--- src/rtl/accum_writeback.sv ---
// accum_writeback: read-modify-write accumulator between a systolic array and an
// accumulation buffer with a fixed-latency read port and a single write port.
`default_nettype none

module accum_writeback #(
  parameter int ACC_WIDTH       = 16,
  parameter int NUM_OC          = 4,
  parameter int BANK_ADDR_WIDTH = 32,
  parameter int READ_LATENCY    = 2,
  localparam int DATA_WIDTH     = ACC_WIDTH * NUM_OC
) (
  input  logic                       clk,
  input  logic                       rst,
  input  logic                       in_valid,
  output logic                       in_ready,
  input  logic                       in_first,
  input  logic                       in_last,
  input  logic [BANK_ADDR_WIDTH-1:0] in_adr,
  input  logic [DATA_WIDTH-1:0]      in_psum,
  output logic                       ren_sys_arr,
  output logic [BANK_ADDR_WIDTH-1:0] radr_sys_arr,
  input  logic [DATA_WIDTH-1:0]      rdata_sys_arr,
  output logic                       wen,
  output logic [BANK_ADDR_WIDTH-1:0] wadr,
  output logic [DATA_WIDTH-1:0]      wdata,
  output logic                       busy,
  output logic                       tile_done
);

  localparam int RL = READ_LATENCY;

  logic [RL-1:0]              vld_q;
  logic [RL-1:0]              first_q;
  logic [RL-1:0]              last_q;
  logic [BANK_ADDR_WIDTH-1:0] adr_q  [RL];
  logic [DATA_WIDTH-1:0]      psum_q [RL];

  logic                       wr_vld_q;
  logic                       wr_last_q;
  logic [BANK_ADDR_WIDTH-1:0] wr_adr_q;
  logic [DATA_WIDTH-1:0]      wr_data_q;
  logic [DATA_WIDTH-1:0]      wr_data_d;

  logic hit;
  logic accept;

  // A word that reads the buffer must not overtake a pending write to the same address.
  always_comb begin
    hit = wr_vld_q && (wr_adr_q == in_adr);
    for (int i = 0; i < RL; i++) begin
      if (vld_q[i] && (adr_q[i] == in_adr)) begin
        hit = 1'b1;
      end
    end
  end

  assign in_ready     = !rst && !(in_valid && !in_first && hit);
  assign accept       = in_valid && in_ready;
  assign ren_sys_arr  = accept && !in_first;
  assign radr_sys_arr = in_adr;

  for (genvar k = 0; k < NUM_OC; k++) begin : g_lane
    logic [ACC_WIDTH-1:0] old_lane;
    assign old_lane = first_q[RL-1] ? '0 : rdata_sys_arr[k*ACC_WIDTH +: ACC_WIDTH];
    assign wr_data_d[k*ACC_WIDTH +: ACC_WIDTH] =
        old_lane + psum_q[RL-1][k*ACC_WIDTH +: ACC_WIDTH];
  end

  always_ff @(posedge clk or posedge rst) begin
    if (rst) begin
      vld_q     <= '0;
      first_q   <= '0;
      last_q    <= '0;
      wr_vld_q  <= 1'b0;
      wr_last_q <= 1'b0;
      wr_adr_q  <= '0;
      wr_data_q <= '0;
      for (int i = 0; i < RL; i++) begin
        adr_q[i]  <= '0;
        psum_q[i] <= '0;
      end
    end else begin
      vld_q[0]   <= accept;
      first_q[0] <= in_first;
      last_q[0]  <= in_last;
      adr_q[0]   <= in_adr;
      psum_q[0]  <= in_psum;
      for (int i = 1; i < RL; i++) begin
        vld_q[i]   <= vld_q[i-1];
        first_q[i] <= first_q[i-1];
        last_q[i]  <= last_q[i-1];
        adr_q[i]   <= adr_q[i-1];
        psum_q[i]  <= psum_q[i-1];
      end
      wr_vld_q  <= vld_q[RL-1];
      wr_last_q <= vld_q[RL-1] && last_q[RL-1];
      wr_adr_q  <= adr_q[RL-1];
      wr_data_q <= wr_data_d;
    end
  end

  assign wen       = wr_vld_q;
  assign wadr      = wr_adr_q;
  assign wdata     = wr_data_q;
  assign tile_done = wr_vld_q && wr_last_q;
  assign busy      = (|vld_q) || wr_vld_q;

endmodule

`default_nettype wire

--- config.mk ---
export PLATFORM = asap7
export DESIGN_NAME = accum_writeback
export DESIGN_NICKNAME = d
export VERILOG_FILES = /design/src/rtl/accum_writeback.sv
export SDC_FILE = /design/constraint.sdc
export NUM_CORES = 1
export LEC_CHECK = 0
export ABC_AREA = 1
export BUFFER_PORTS_ARGS = -buffer_cell BUFx2_ASAP7_75t_R
export CAP_MARGIN = 20
export CORE_MARGIN = 0.5
export CORE_UTILIZATION = 60
export CORNER = BC
export CTS_CLUSTER_DIAMETER = 25
export DETAILED_ROUTE_END_ITERATION = 6
export PLACE_DENSITY = 0.95
export SYNTH_ARGS = -nofsm -noshare
export SYNTH_HDL_FRONTEND = slang
export SYNTH_SLANG_ARGS = --single-unit
--- constraint.sdc ---
# times in ps, capacitances in fF
create_clock -name clk -period 2190 [get_ports clk]
set_input_delay 219 -clock clk [delete_from_list [all_inputs] [get_ports clk]]
set_output_delay 219 -clock clk [all_outputs]
set_load 0.5 [all_outputs]
==> results of run 1 <==
==> report_power, final <==
part / internal, mW / switching [mW]
registers: 0.182 / 0.00808
clock network: 0.105 / 0.0693
logic: 0.0437 / 0.0539
total: 0.331 / 0.131
==> layout make-up <==
cell class	count	share of cell area
sequential	296	0.4345
multi-input combinational	746	0.3164
tap	140	0.01581
timing repair buffer	301	0.08678
clock buffer	57	0.03517
tie	296	0.05014
inverter	359	0.06120
==> how the worst max path moves through the flow <==
stage / endpoint
global placement: ren_sys_arr
floorplan: ren_sys_arr
global route: ren_sys_arr
detailed placement: ren_sys_arr
finish: ren_sys_arr
CTS: ren_sys_arr
==> per-stage QoR <==
| stage | setup slack [ps] | hold slack, ps | util |
|---|---|---|---|
| final | 1595 | 27.06 | 0.7229 |
| after global routing | 1589 | 28.51 | 0.7229 |
| after CTS | 1596 | 27.75 | 0.7229 |
| after detailed placement | 1597 | 31.05 | 0.6975 |
| after global placement | 1598 | 30.89 | 0.6966 |
| after floorplan | 1036 | 30.83 | - |
==> layout by cell type, fill, tap and decap left out, types with 12 or more instances in the layout <==
master	n
INVx1	353
BUFx2	305
DFFASRHQNx1	296
TIEHIx1	296
NAND2x1	129
NOR2x1	118
AOI21x1	98
AO21x1	60
OAI21x1	52
AND3x1	49
AND2x2	49
BUFx8	39
XOR2x2	32
XNOR2x2	28
OA21x2	12
==> metal layers <==
layer / part of all wire / up-vias
M4: 0.15 / 207
M1: - / 5177
M5: 0.035 / 6
M7: 0 / -
M2: 0.28 / 7462
M6: 0.0019 / 0
M3: 0.54 / 1051
==> worst max-delay path: cells and delay by family <==
| kind | cells | cell delay, ps |
|---|---|---|
| xor+xnor | 1 | 25 |
| simple gates | 7 | 95 |
| buf+inv | 2 | 35 |
==> cells in the mapped netlist (9+ instances only) <==
library cell / count
INVx1: 354
DFFASRHQNx1: 296
NAND2x1: 129
NOR2x1: 118
AOI21x1: 98
AO21x1: 60
OAI21x1: 52
BUFx2: 50
AND2x2: 49
AND3x1: 49
XOR2x2: 32
XNOR2x2: 28
OA21x2: 12
AOI22x1: 11
NAND3x1: 11
NOR3x1: 11
XOR2x1: 11
NOR2x2: 9
==> registers in the layout (all words and copies together), names as in the netlist <==
| name | count |
|---|---|
| vld_q | 2 |
| psum_q | 128 |
| wdata | 64 |
| adr_q | 64 |
| last_q | 2 |
| wadr | 32 |
| wen | 1 |
| first_q | 2 |
| wr_last_q | 1 |
==> logic make-up after synthesis <==
kind of cell,count (synthesis)
buffers and inverters,422
and+or+nand+nor,409
DFF,296
AOI/OAI and AO/OA,253
xor gates and xnor gates,79
adders and majority gates,5
other,1
==> flow_summary.json, run 1 <==
{
  "cts.clk_slew.worst_paths_ps": 12,
  "synth_top_area_frac": 0.5195,
  "boundaryPins": 298,
  "totalWireLength_mm": 4.121,
  "p_leak_nw": 121.6,
  "yosys-top-cells-area": "DFFASRHQNx1, INVx1, AOI21x1",
  "synth_comb_area_leader": "simple AND/OR/NAND/NOR gates",
  "cts_max_path_buffers": 3,
  "maxCapViolCount": 0,
  "wl_m2_mm": 1.142,
  "drtPass1Iterations": 4,
  "rsz0062_at_grt": "no",
  "synthXorXnorAreaFrac": 0.05994,
  "fill_cells": 1547,
  "slew_viol_final": 0,
  "worst-r2r-cell-count": 9,
  "yosysUniqueCellTypes": 41,
  "seq_area_frac_synth": 0.5195,
  "dp_cells": 2138,
  "syn_to_final_growth_pct": 19.55,
  "synth_adder_area_share": 0.004387,
  "grt.total_usage": 0.1258,
  "post_drt_via_cell_ratio": 6.334,
  "tns_ps": 0,
  "grt.m3_usage": 0.2800,
  "fin_nets": 2203,
  "final_cells": 2195,
  "path_cells": "BUFx2 > XNOR2x2 > NOR2x1 > NAND2x1 > NOR2x1 > NAND2x1 > NOR3x1 > NOR2x1 > AND4x1 > BUFx2",
  "clock_skew_ps": 4.696,
  "total_power_mw": 0.4623,
  "synth-seq-cells": 296,
  "cp.required_ps": 1971,
  "avgSynthCellArea_um2": 0.1474,
  "ff_latch_area_um2": 112.2,
  "synth-simple-area-share": 0.1818,
  "wl_m4_um": 607,
  "gp_congestion": 0.5952,
  "post_drt_wl_per_cell_um": 1.877,
  "grt_overflow": 0,
  "drtIter0Drc": 320,
  "synth_flop_cell": "DFFASRHQNx1",
  "crit_path_max_fanout": 7,
  "async_flop_share": 1.000,
  "whs_endpoint": "psum_q[19]$_DFF_PP0_",
  "cpPeakStageDelay_ps": 25,
  "cts.sinks": 296,
  "grt_use_m2": 0.2623,
  "clkLatencyLatePin_ps": 70,
  "initial_core_util": 0.6047,
  "slew_headroom": 0.04238,
  "antennaDiodeCount": 0,
  "syn_area_um2": 216.0,
  "dp_hpwl_mm": 3.257,
  "synth_cells": 1465,
  "grt_pass1_vias": 13560,
  "grt_pass1_wl_mm": 6.543,
  "postRouteAntennaNets": 0,
  "grt_max_degree": 130,
  "clock_tree.root_cell": "BUFx4",
  "reg2reg_slack_ps": 1852,
  "ir_worst_vdd_mv": 0.5769,
  "worst_pin_slew_ps": 306.4,
  "place_area_um2": 249.2,
  "io_buffers": 297,
  "period_share": 0.2719,
  "cts_tree": "done",
  "hp-start": "psum_q[83]$_DFF_PP0_",
  "critPathLaunchType": "input port",
  "period_needed_ps": 595.5,
  "grt.m4_usage": 0.04452,
  "dieArea_um2": 398.9,
  "multi_input_area_um2": 81.71,
  "rr_startpoint": "first_q[1]$_DFF_PP0_",
  "cp.arrival_ps": 376,
  "drive_above_1_share": 0.2555,
  "rows": 70,
  "die_y_um": 19.97,
  "vias": 13900,
  "r2r_end": "wdata[63]$_DFF_PP0_",
  "htreeDepth": 2,
  "yosysTopAreaCell": "DFFASRHQNx1",
  "fin_area_um2": 258.2,
  "hold_buffers": 0,
  "cts_made_buffers": 34,
  "drc_errors": 0,
  "outcome": "completed",
  "postCtsSetupBuffers": 0,
  "core-area_um2": 357.2,
  "power_density_nw_per_um2": 1790,
  "cp_slowest_cell": "XNOR2x2",
  "hold_class": "register to register",
  "dieWidth_um": 19.97,
  "setup_viol": 0,
  "fmax_mhz": 1679,
  "wl_m3_mm": 2.218,
  "hold_depth": 1,
  "grt.busiest_layer": "M3",
  "critPathKind": "input port to primary output",
  "cp-startpoint": "in_adr[21]",
  "cts_resized": 0,
  "crit_path_end_kind": "primary output",
  "ys_warn_count": 1,
  "path_common_cell": "NOR2x1",
  "synth_compound_area_frac": 0.1321,
  "final-hold-violation-count": 0
}
(Power assumes the default switching activity.)
==> inputs of run 2 (changes only) <==
--- a/config.mk
+++ b/config.mk
@@ -9,11 +9,11 @@
 export BUFFER_PORTS_ARGS = -buffer_cell BUFx2_ASAP7_75t_R
 export CAP_MARGIN = 20
 export CORE_MARGIN = 0.5
-export CORE_UTILIZATION = 60
+export CORE_UTILIZATION = 57
 export CORNER = BC
 export CTS_CLUSTER_DIAMETER = 25
 export DETAILED_ROUTE_END_ITERATION = 6
-export PLACE_DENSITY = 0.95
+export PLACE_DENSITY = 0.94
 export SYNTH_ARGS = -nofsm -noshare
 export SYNTH_HDL_FRONTEND = slang
 export SYNTH_SLANG_ARGS = --single-unit
==> constraint.sdc (replaced) <==
# times in ps, capacitances in fF
create_clock -name clk -period 580 [get_ports clk]
set_input_delay 58 -clock clk [delete_from_list [all_inputs] [get_ports clk]]
set_output_delay 58 -clock clk [all_outputs]
set_load 0.5 [all_outputs]
==> flow_summary.json, run 2 (synthesized netlist as in run 1, its figures left out) <==
{
  "cts.clk_slew.worst_paths_ps": 12,
  "gp_congestion": 0.6043,
  "drc_errors": 0,
  "critPathKind": "register to register",
  "slew_viol_final": 0,
  "p_leak_nw": 128.6,
  "reg2reg_slack_ps": 213,
  "initial_core_util": 0.5812,
  "grt_overflow": 0,
  "clock_tree.root_cell": "BUFx4",
  "period_share": 0.6320,
  "syn_to_final_growth_pct": 25.46,
  "drive_above_1_share": 0.3185,
  "grt_max_degree": 127,
  "drtPass1Iterations": 4,
  "clkLatencyLatePin_ps": 74,
  "cp.arrival_ps": 422,
  "antennaDiodeCount": 0,
  "p_comb_frac": 0.230,
  "dieArea_um2": 418.9,
  "fmax_mhz": 2728,
  "final-hold-violation-count": 0,
  "finalWorstSetupSlack_ps": 213.4,
  "boundaryPins": 298,
  "final_common_cell": "BUFx2",
  "worst-r2r-cell-count": 11,
  "io_buffers": 297,
  "rsz0062_at_grt": "no",
  "switchingPower_mw": 0.5312,
  "hold_ws_ps": 3.492,
  "multi_input_area_um2": 81.71,
  "drtIter0Drc": 304,
  "dieWidth_um": 20.47,
  "wl_m4_um": 731,
  "cp.required_ps": 636,
  "setup_viol": 0,
  "hold_class": "input port to asynchronous set/reset pin",
  "wl_m2_mm": 1.226,
  "post_drt_wl_per_cell_um": 2.031,
  "totalWireLength_mm": 4.849,
  "total_power_mw": 1.751,
  "ff_latch_area_um2": 112.2,
  "cts_made_buffers": 35,
  "grt.total_usage": 0.1413,
  "cts_tree": "done",
  "p_int_mw": 1.220,
  "dp_hpwl_mm": 3.282,
  "grt_pass1_vias": 14960,
  "crit_path_max_fanout": 59,
  "mostFrequentLayoutCells": "BUFx2, INVx1, DFFASRHQNx1, TIEHIx1, NAND2x1",
  "crit_path_end_kind": "register",
  "core-area_um2": 371.6,
  "clock_skew_ps": 5.235,
  "die_y_um": 20.47,
  "power_frac_seq": 0.411,
  "fill_cells": 1435,
  "critPathLaunchType": "register",
  "postRouteAntennaNets": 0,
  "period_needed_ps": 366.6,
  "post-place-ws_ps": 265.3,
  "postCtsSetupBuffers": 0,
  "vias": 15270,
  "power_density_nw_per_um2": 6463,
  "slew_headroom": 0.1049,
  "rows": 71,
  "cts_max_path_buffers": 3,
  "wl_m3_mm": 2.702,
  "pwr-share-clk": 0.359,
  "swShare": 0.3033,
  "tns_ps": 0,
  "largest_register": "psum_q",
  "outcome": "completed",
  "grt_pass1_wl_mm": 7.407,
  "cts.sinks": 296,
  "post_drt_via_cell_ratio": 6.397,
  "fin_nets": 2389,
  "ir_worst_vdd_mv": 2.190,
  "largest_register_ffs": 128,
  "worst_pin_slew_ps": 286.4,
  "htreeDepth": 2,
  "maxCapViolCount": 0
}
[run 2: cell count changes in the layout (fill, tap and decap cells not counted)]
cell     delta
BUFx2     +188
BUFx12      -5
BUFx3       +4
INVx3       +4
BUFx6f      -2
BUFx16f     -1
BUFx8       -1
INVx4       +1
INVx5       +1
INVx6       +1
[run 2: repair_timing]
action                                 in CTS  in global routing
endpoints found under the hold margin      98                 14
resized for setup                           0                  0
hold buffers                              170                 14
[run 2: area by class of cell]
class                      instances  area share
tap                              142     0.01528
timing repair buffer             486      0.1312
clock buffer                      55     0.02964
clock inverter                     7    0.002044
inverter                         359     0.05848
tie                              296     0.04778
multi-input combinational        746      0.3015
sequential                       296      0.4141
[run 2: worst paths after layout]
path	startpoint	end
setup / recovery	first_q[1]$_DFF_PP0_	wdata[10]$_DFF_PP0_
hold / removal	rst	wr_last_q$_DFF_PP0_
setup reg to reg	first_q[1]$_DFF_PP0_	wdata[10]$_DFF_PP0_
hold reg to reg	psum_q[95]$_DFF_PP0_	psum_q[31]$_DFF_PP0_
max in group asynchronous	rst	psum_q[9]$_DFF_PP0_
min in group clk	rst	vld_q[0]$_DFF_PP0_
[run 2: per-layer routing]
layer / global-route usage / up-vias / share of wire
M1: - / 5553 / -
M6: 0 / 0 / 0.00021
M7: 0 / - / 0
M5: 0.03282 / 4 / 0.039
M2: 0.2728 / 8135 / 0.25
M4: 0.05051 / 223 / 0.15
M3: 0.3300 / 1354 / 0.56
[run 2: worst max-delay path, stage by stage (launching register included)]
cell         delay [ps]
DFFASRHQNx1          48
BUFx3                36
NAND2x1              49
NOR2x1               23
FAx1                 21
INVx1                17
NAND2x1              16
OAI21x1              12
NAND2x1              14
AND2x2               18
OA21x2               18
XNOR2x1              16
[run 2: power groups by stage]
stage	combinational [mW]	sequential, mW	clock [mW]
6_report	0.403	0.720	0.628
5_1_grt	0.419	0.722	0.654
4_1_cts	0.393	0.718	0.626
3_5_place_dp	0.366	0.731	0
3_3_place_gp	0.360	0.729	0
2_1_floorplan	0.276	0.733	0
[run 2: stage by stage]
stage | instances | instance area, um2 | util
after floorplan | 1760 | 228.9 | -
after global placement | 2141 | 249.0 | 0.6700
after detailed placement | 2141 | 249.0 | 0.6700
after CTS | 2373 | 270.0 | 0.7265
after global routing | 2387 | 271.0 | 0.7292
final | 2387 | 271.0 | 0.7292
==> inputs of run 3 (changes only) <==
--- a/config.mk
+++ b/config.mk
@@ -5,15 +5,15 @@
 export SDC_FILE = /design/constraint.sdc
 export NUM_CORES = 1
 export LEC_CHECK = 0
-export ABC_AREA = 1
+export ABC_AREA = 0
 export BUFFER_PORTS_ARGS = -buffer_cell BUFx2_ASAP7_75t_R
 export CAP_MARGIN = 20
 export CORE_MARGIN = 0.5
-export CORE_UTILIZATION = 57
+export CORE_UTILIZATION = 58
 export CORNER = BC
 export CTS_CLUSTER_DIAMETER = 25
 export DETAILED_ROUTE_END_ITERATION = 6
-export PLACE_DENSITY = 0.94
+export PLACE_DENSITY = 0.95
 export SYNTH_ARGS = -nofsm -noshare
 export SYNTH_HDL_FRONTEND = slang
 export SYNTH_SLANG_ARGS = --single-unit
==> constraint.sdc (replaced) <==
# times in ps, capacitances in fF
create_clock -name clk -period 370 [get_ports clk]
set_input_delay 37 -clock clk [delete_from_list [all_inputs] [get_ports clk]]
set_output_delay 37 -clock clk [all_outputs]
set_load 0.5 [all_outputs]
==> flow_summary.json, run 3 <==
{
  "hold_buffers": 383,
  "crit_path_max_fanout": 86,
  "critPathLaunchType": "register",
  "cts_resized": 0,
  "grt.m3_usage": 0.3857,
  "io_buffers": 297,
  "cts_tree": "done",
  "slew_headroom": 0.1470,
  "wl_m2_mm": 1.564,
  "antennaDiodeCount": 0,
  "worst_pin_slew_ps": 273.0,
  "slew_viol_final": 0,
  "hold_ws_ps": -1.868,
  "hold_class": "input port to asynchronous set/reset pin",
  "fmax_mhz": 2887,
  "yosys-top-cells-area": "DFFASRHQNx1, INVx1, XNOR2x2",
  "boundaryPins": 298,
  "grt.m4_usage": 0.04667,
  "dieWidth_um": 20.94,
  "vias": 18770,
  "grt_pass1_vias": 17850,
  "drc_errors": 0,
  "syn_to_final_growth_pct": 31.04,
  "syn_area_um2": 230.5,
  "drive_above_1_share": 0.4819,
  "drtIter0Drc": 542,
  "wl_m4_um": 904,
  "largest_register": "psum_q",
  "clock_skew_ps": 6.034,
  "final-hold-violation-count": 7,
  "period_needed_ps": 346.4,
  "cp.arrival_ps": 403,
  "cts_made_buffers": 35,
  "synth_cells": 1518,
  "grt_pass1_wl_mm": 9.427,
  "avgSynthCellArea_um2": 0.1518,
  "critPathKind": "register to register",
  "cts_max_path_buffers": 3,
  "mostFrequentLayoutCells": "BUFx2, INVx1, DFFASRHQNx1, TIEHIx1, AND2x2",
  "final_common_cell": "BUFx2",
  "synth_top_area_frac": 0.4868,
  "p_leak_nw": 152.5,
  "rsz0062_at_grt": "no",
  "postRouteAntennaNets": 0,
  "grt_use_m2": 0.3339,
  "period_share": 0.9362,
  "post-place-ws_ps": 51.65,
  "clock_tree.root_cell": "BUFx4",
  "ir_worst_vdd_mv": 5.944,
  "yosysTopAreaCell": "DFFASRHQNx1",
  "crit_path_end_kind": "register",
  "post_drt_via_cell_ratio": 7.121,
  "post_drt_wl_per_cell_um": 2.347,
  "core-area_um2": 391.7,
  "cts.sinks": 296,
  "yosysUniqueCellTypes": 45,
  "async_flop_share": 1.000,
  "seq_area_frac_synth": 0.4868,
  "clkLatencyLatePin_ps": 74,
  "die_y_um": 20.94,
  "synth_flop_cell": "DFFASRHQNx1",
  "outcome": "complete, but fails checks",
  "largest_register_ffs": 128,
  "dieArea_um2": 438.3,
  "totalWireLength_mm": 6.188,
  "violations": "negative hold slack",
  "grt_overflow": 0,
  "initial_core_util": 0.5885,
  "gp_congestion": 0.5937,
  "htreeDepth": 2,
  "grt.busiest_layer": "M3",
  "tns_ps": 0,
  "wl_m3_mm": 3.322,
  "rows": 73,
  "setup_viol": 0,
  "synth_common_cells": "INVx1, DFFASRHQNx1, AND2x2, XNOR2x2, XOR2x2",
  "ys_warn_count": 1,
  "grt.total_usage": 0.1706,
  "cp.required_ps": 426,
  "finalWorstSetupSlack_ps": 23.59,
  "fin_nets": 2637,
  "drtPass1Iterations": 4,
  "cts.clk_slew.worst_paths_ps": 14,
  "power_density_nw_per_um2": 9946,
  "maxCapViolCount": 0,
  "synth-seq-cells": 296,
  "synth.most_common_cell": "INVx1",
  "postCtsSetupBuffers": 0,
  "dp_hpwl_mm": 3.586,
  "grt_max_degree": 112
}
run 3: final cells by class:
| type | instances | area, um2 |
|---|---|---|
| sequential | 296 | 112.2 |
| multi-input combinational | 809 | 97.50 |
| fill | 1341 | 89.64 |
| timing repair buffer | 690 | 50.69 |
| inverter | 340 | 14.94 |
| tie | 296 | 12.95 |
| clock buffer | 54 | 9.113 |
| tap | 146 | 4.257 |
| clock inverter | 5 | 0.3791 |
run 3: critical path: stages, from the launching register on:
cell	delay (ps)
DFFASRHQNx1	45
BUFx6f	22
BUFx6f	36
OA211x2	56
AO21x1	17
AO22x1	21
AND3x1	16
AO32x1	34
AOI21x1	17
OA211x2	24
run 3: cells by family (layout without fill, tap and decap cells):
kind of cell,count (synthesis),in the layout,synth area share
AND/OR/NAND/NOR,326,326,0.1313
XOR/XNOR,160,160,0.1115
AO/OA/AOI/OAI,302,302,0.1670
buffers and inverters,412,1089,0.09001
adder cells (fa/ha/maj),21,21,0.01322
flip-flops,296,296,0.4868
other,1,296,0.0001898
run 3: layer usage:
metal  share of wire  vias up
M7                 0        -
M6                 0        0
M5             0.064        2
M4              0.15      365
M3              0.54     2095
M2              0.25     9835
M1                 -     6473
run 3: path summary, 6_finish.rpt:
check | from | endpoint | slack [ps] | depth (start not counted)
min reg2reg | psum_q[81]$_DFF_PP0_ | psum_q[17]$_DFF_PP0_ | 29 | 1
max in group asynchronous | rst | psum_q[95]$_DFF_PP0_ | 173 | 5
max reg2reg | first_q[1]$_DFF_PP0_ | wdata[60]$_DFF_PP0_ | 24 | 9
min | rst | adr_q[43]$_DFF_PP0_ | -2 | 4
min in group clk | in_adr[16] | adr_q[48]$_DFF_PP0_ | 6 | 4
max | first_q[1]$_DFF_PP0_ | wdata[60]$_DFF_PP0_ | 24 | 9
run 3: report_power, final:
part	leakage (nW)	switching [mW]	internal, mW
Combinational	109	0.354	0.413
Clock	8.20	0.454	0.639
Sequential	35.2	0.0621	1.08
Total	153	0.870	2.13
run 3: metrics by stage:
| stage | area (um2) | cells | total power [mW] | utilization |
|---|---|---|---|---|
| floorplan | 243.5 | 1813 | 1.639 | - |
| global placement | 264.4 | 2191 | 1.791 | 0.6751 |
| detailed placement | 264.4 | 2191 | 1.804 | 0.6751 |
| CTS | 301.8 | 2633 | 2.958 | 0.7706 |
| global route | 302.0 | 2636 | 3.066 | 0.7711 |
| finish | 302.0 | 2636 | 3.004 | 0.7711 |
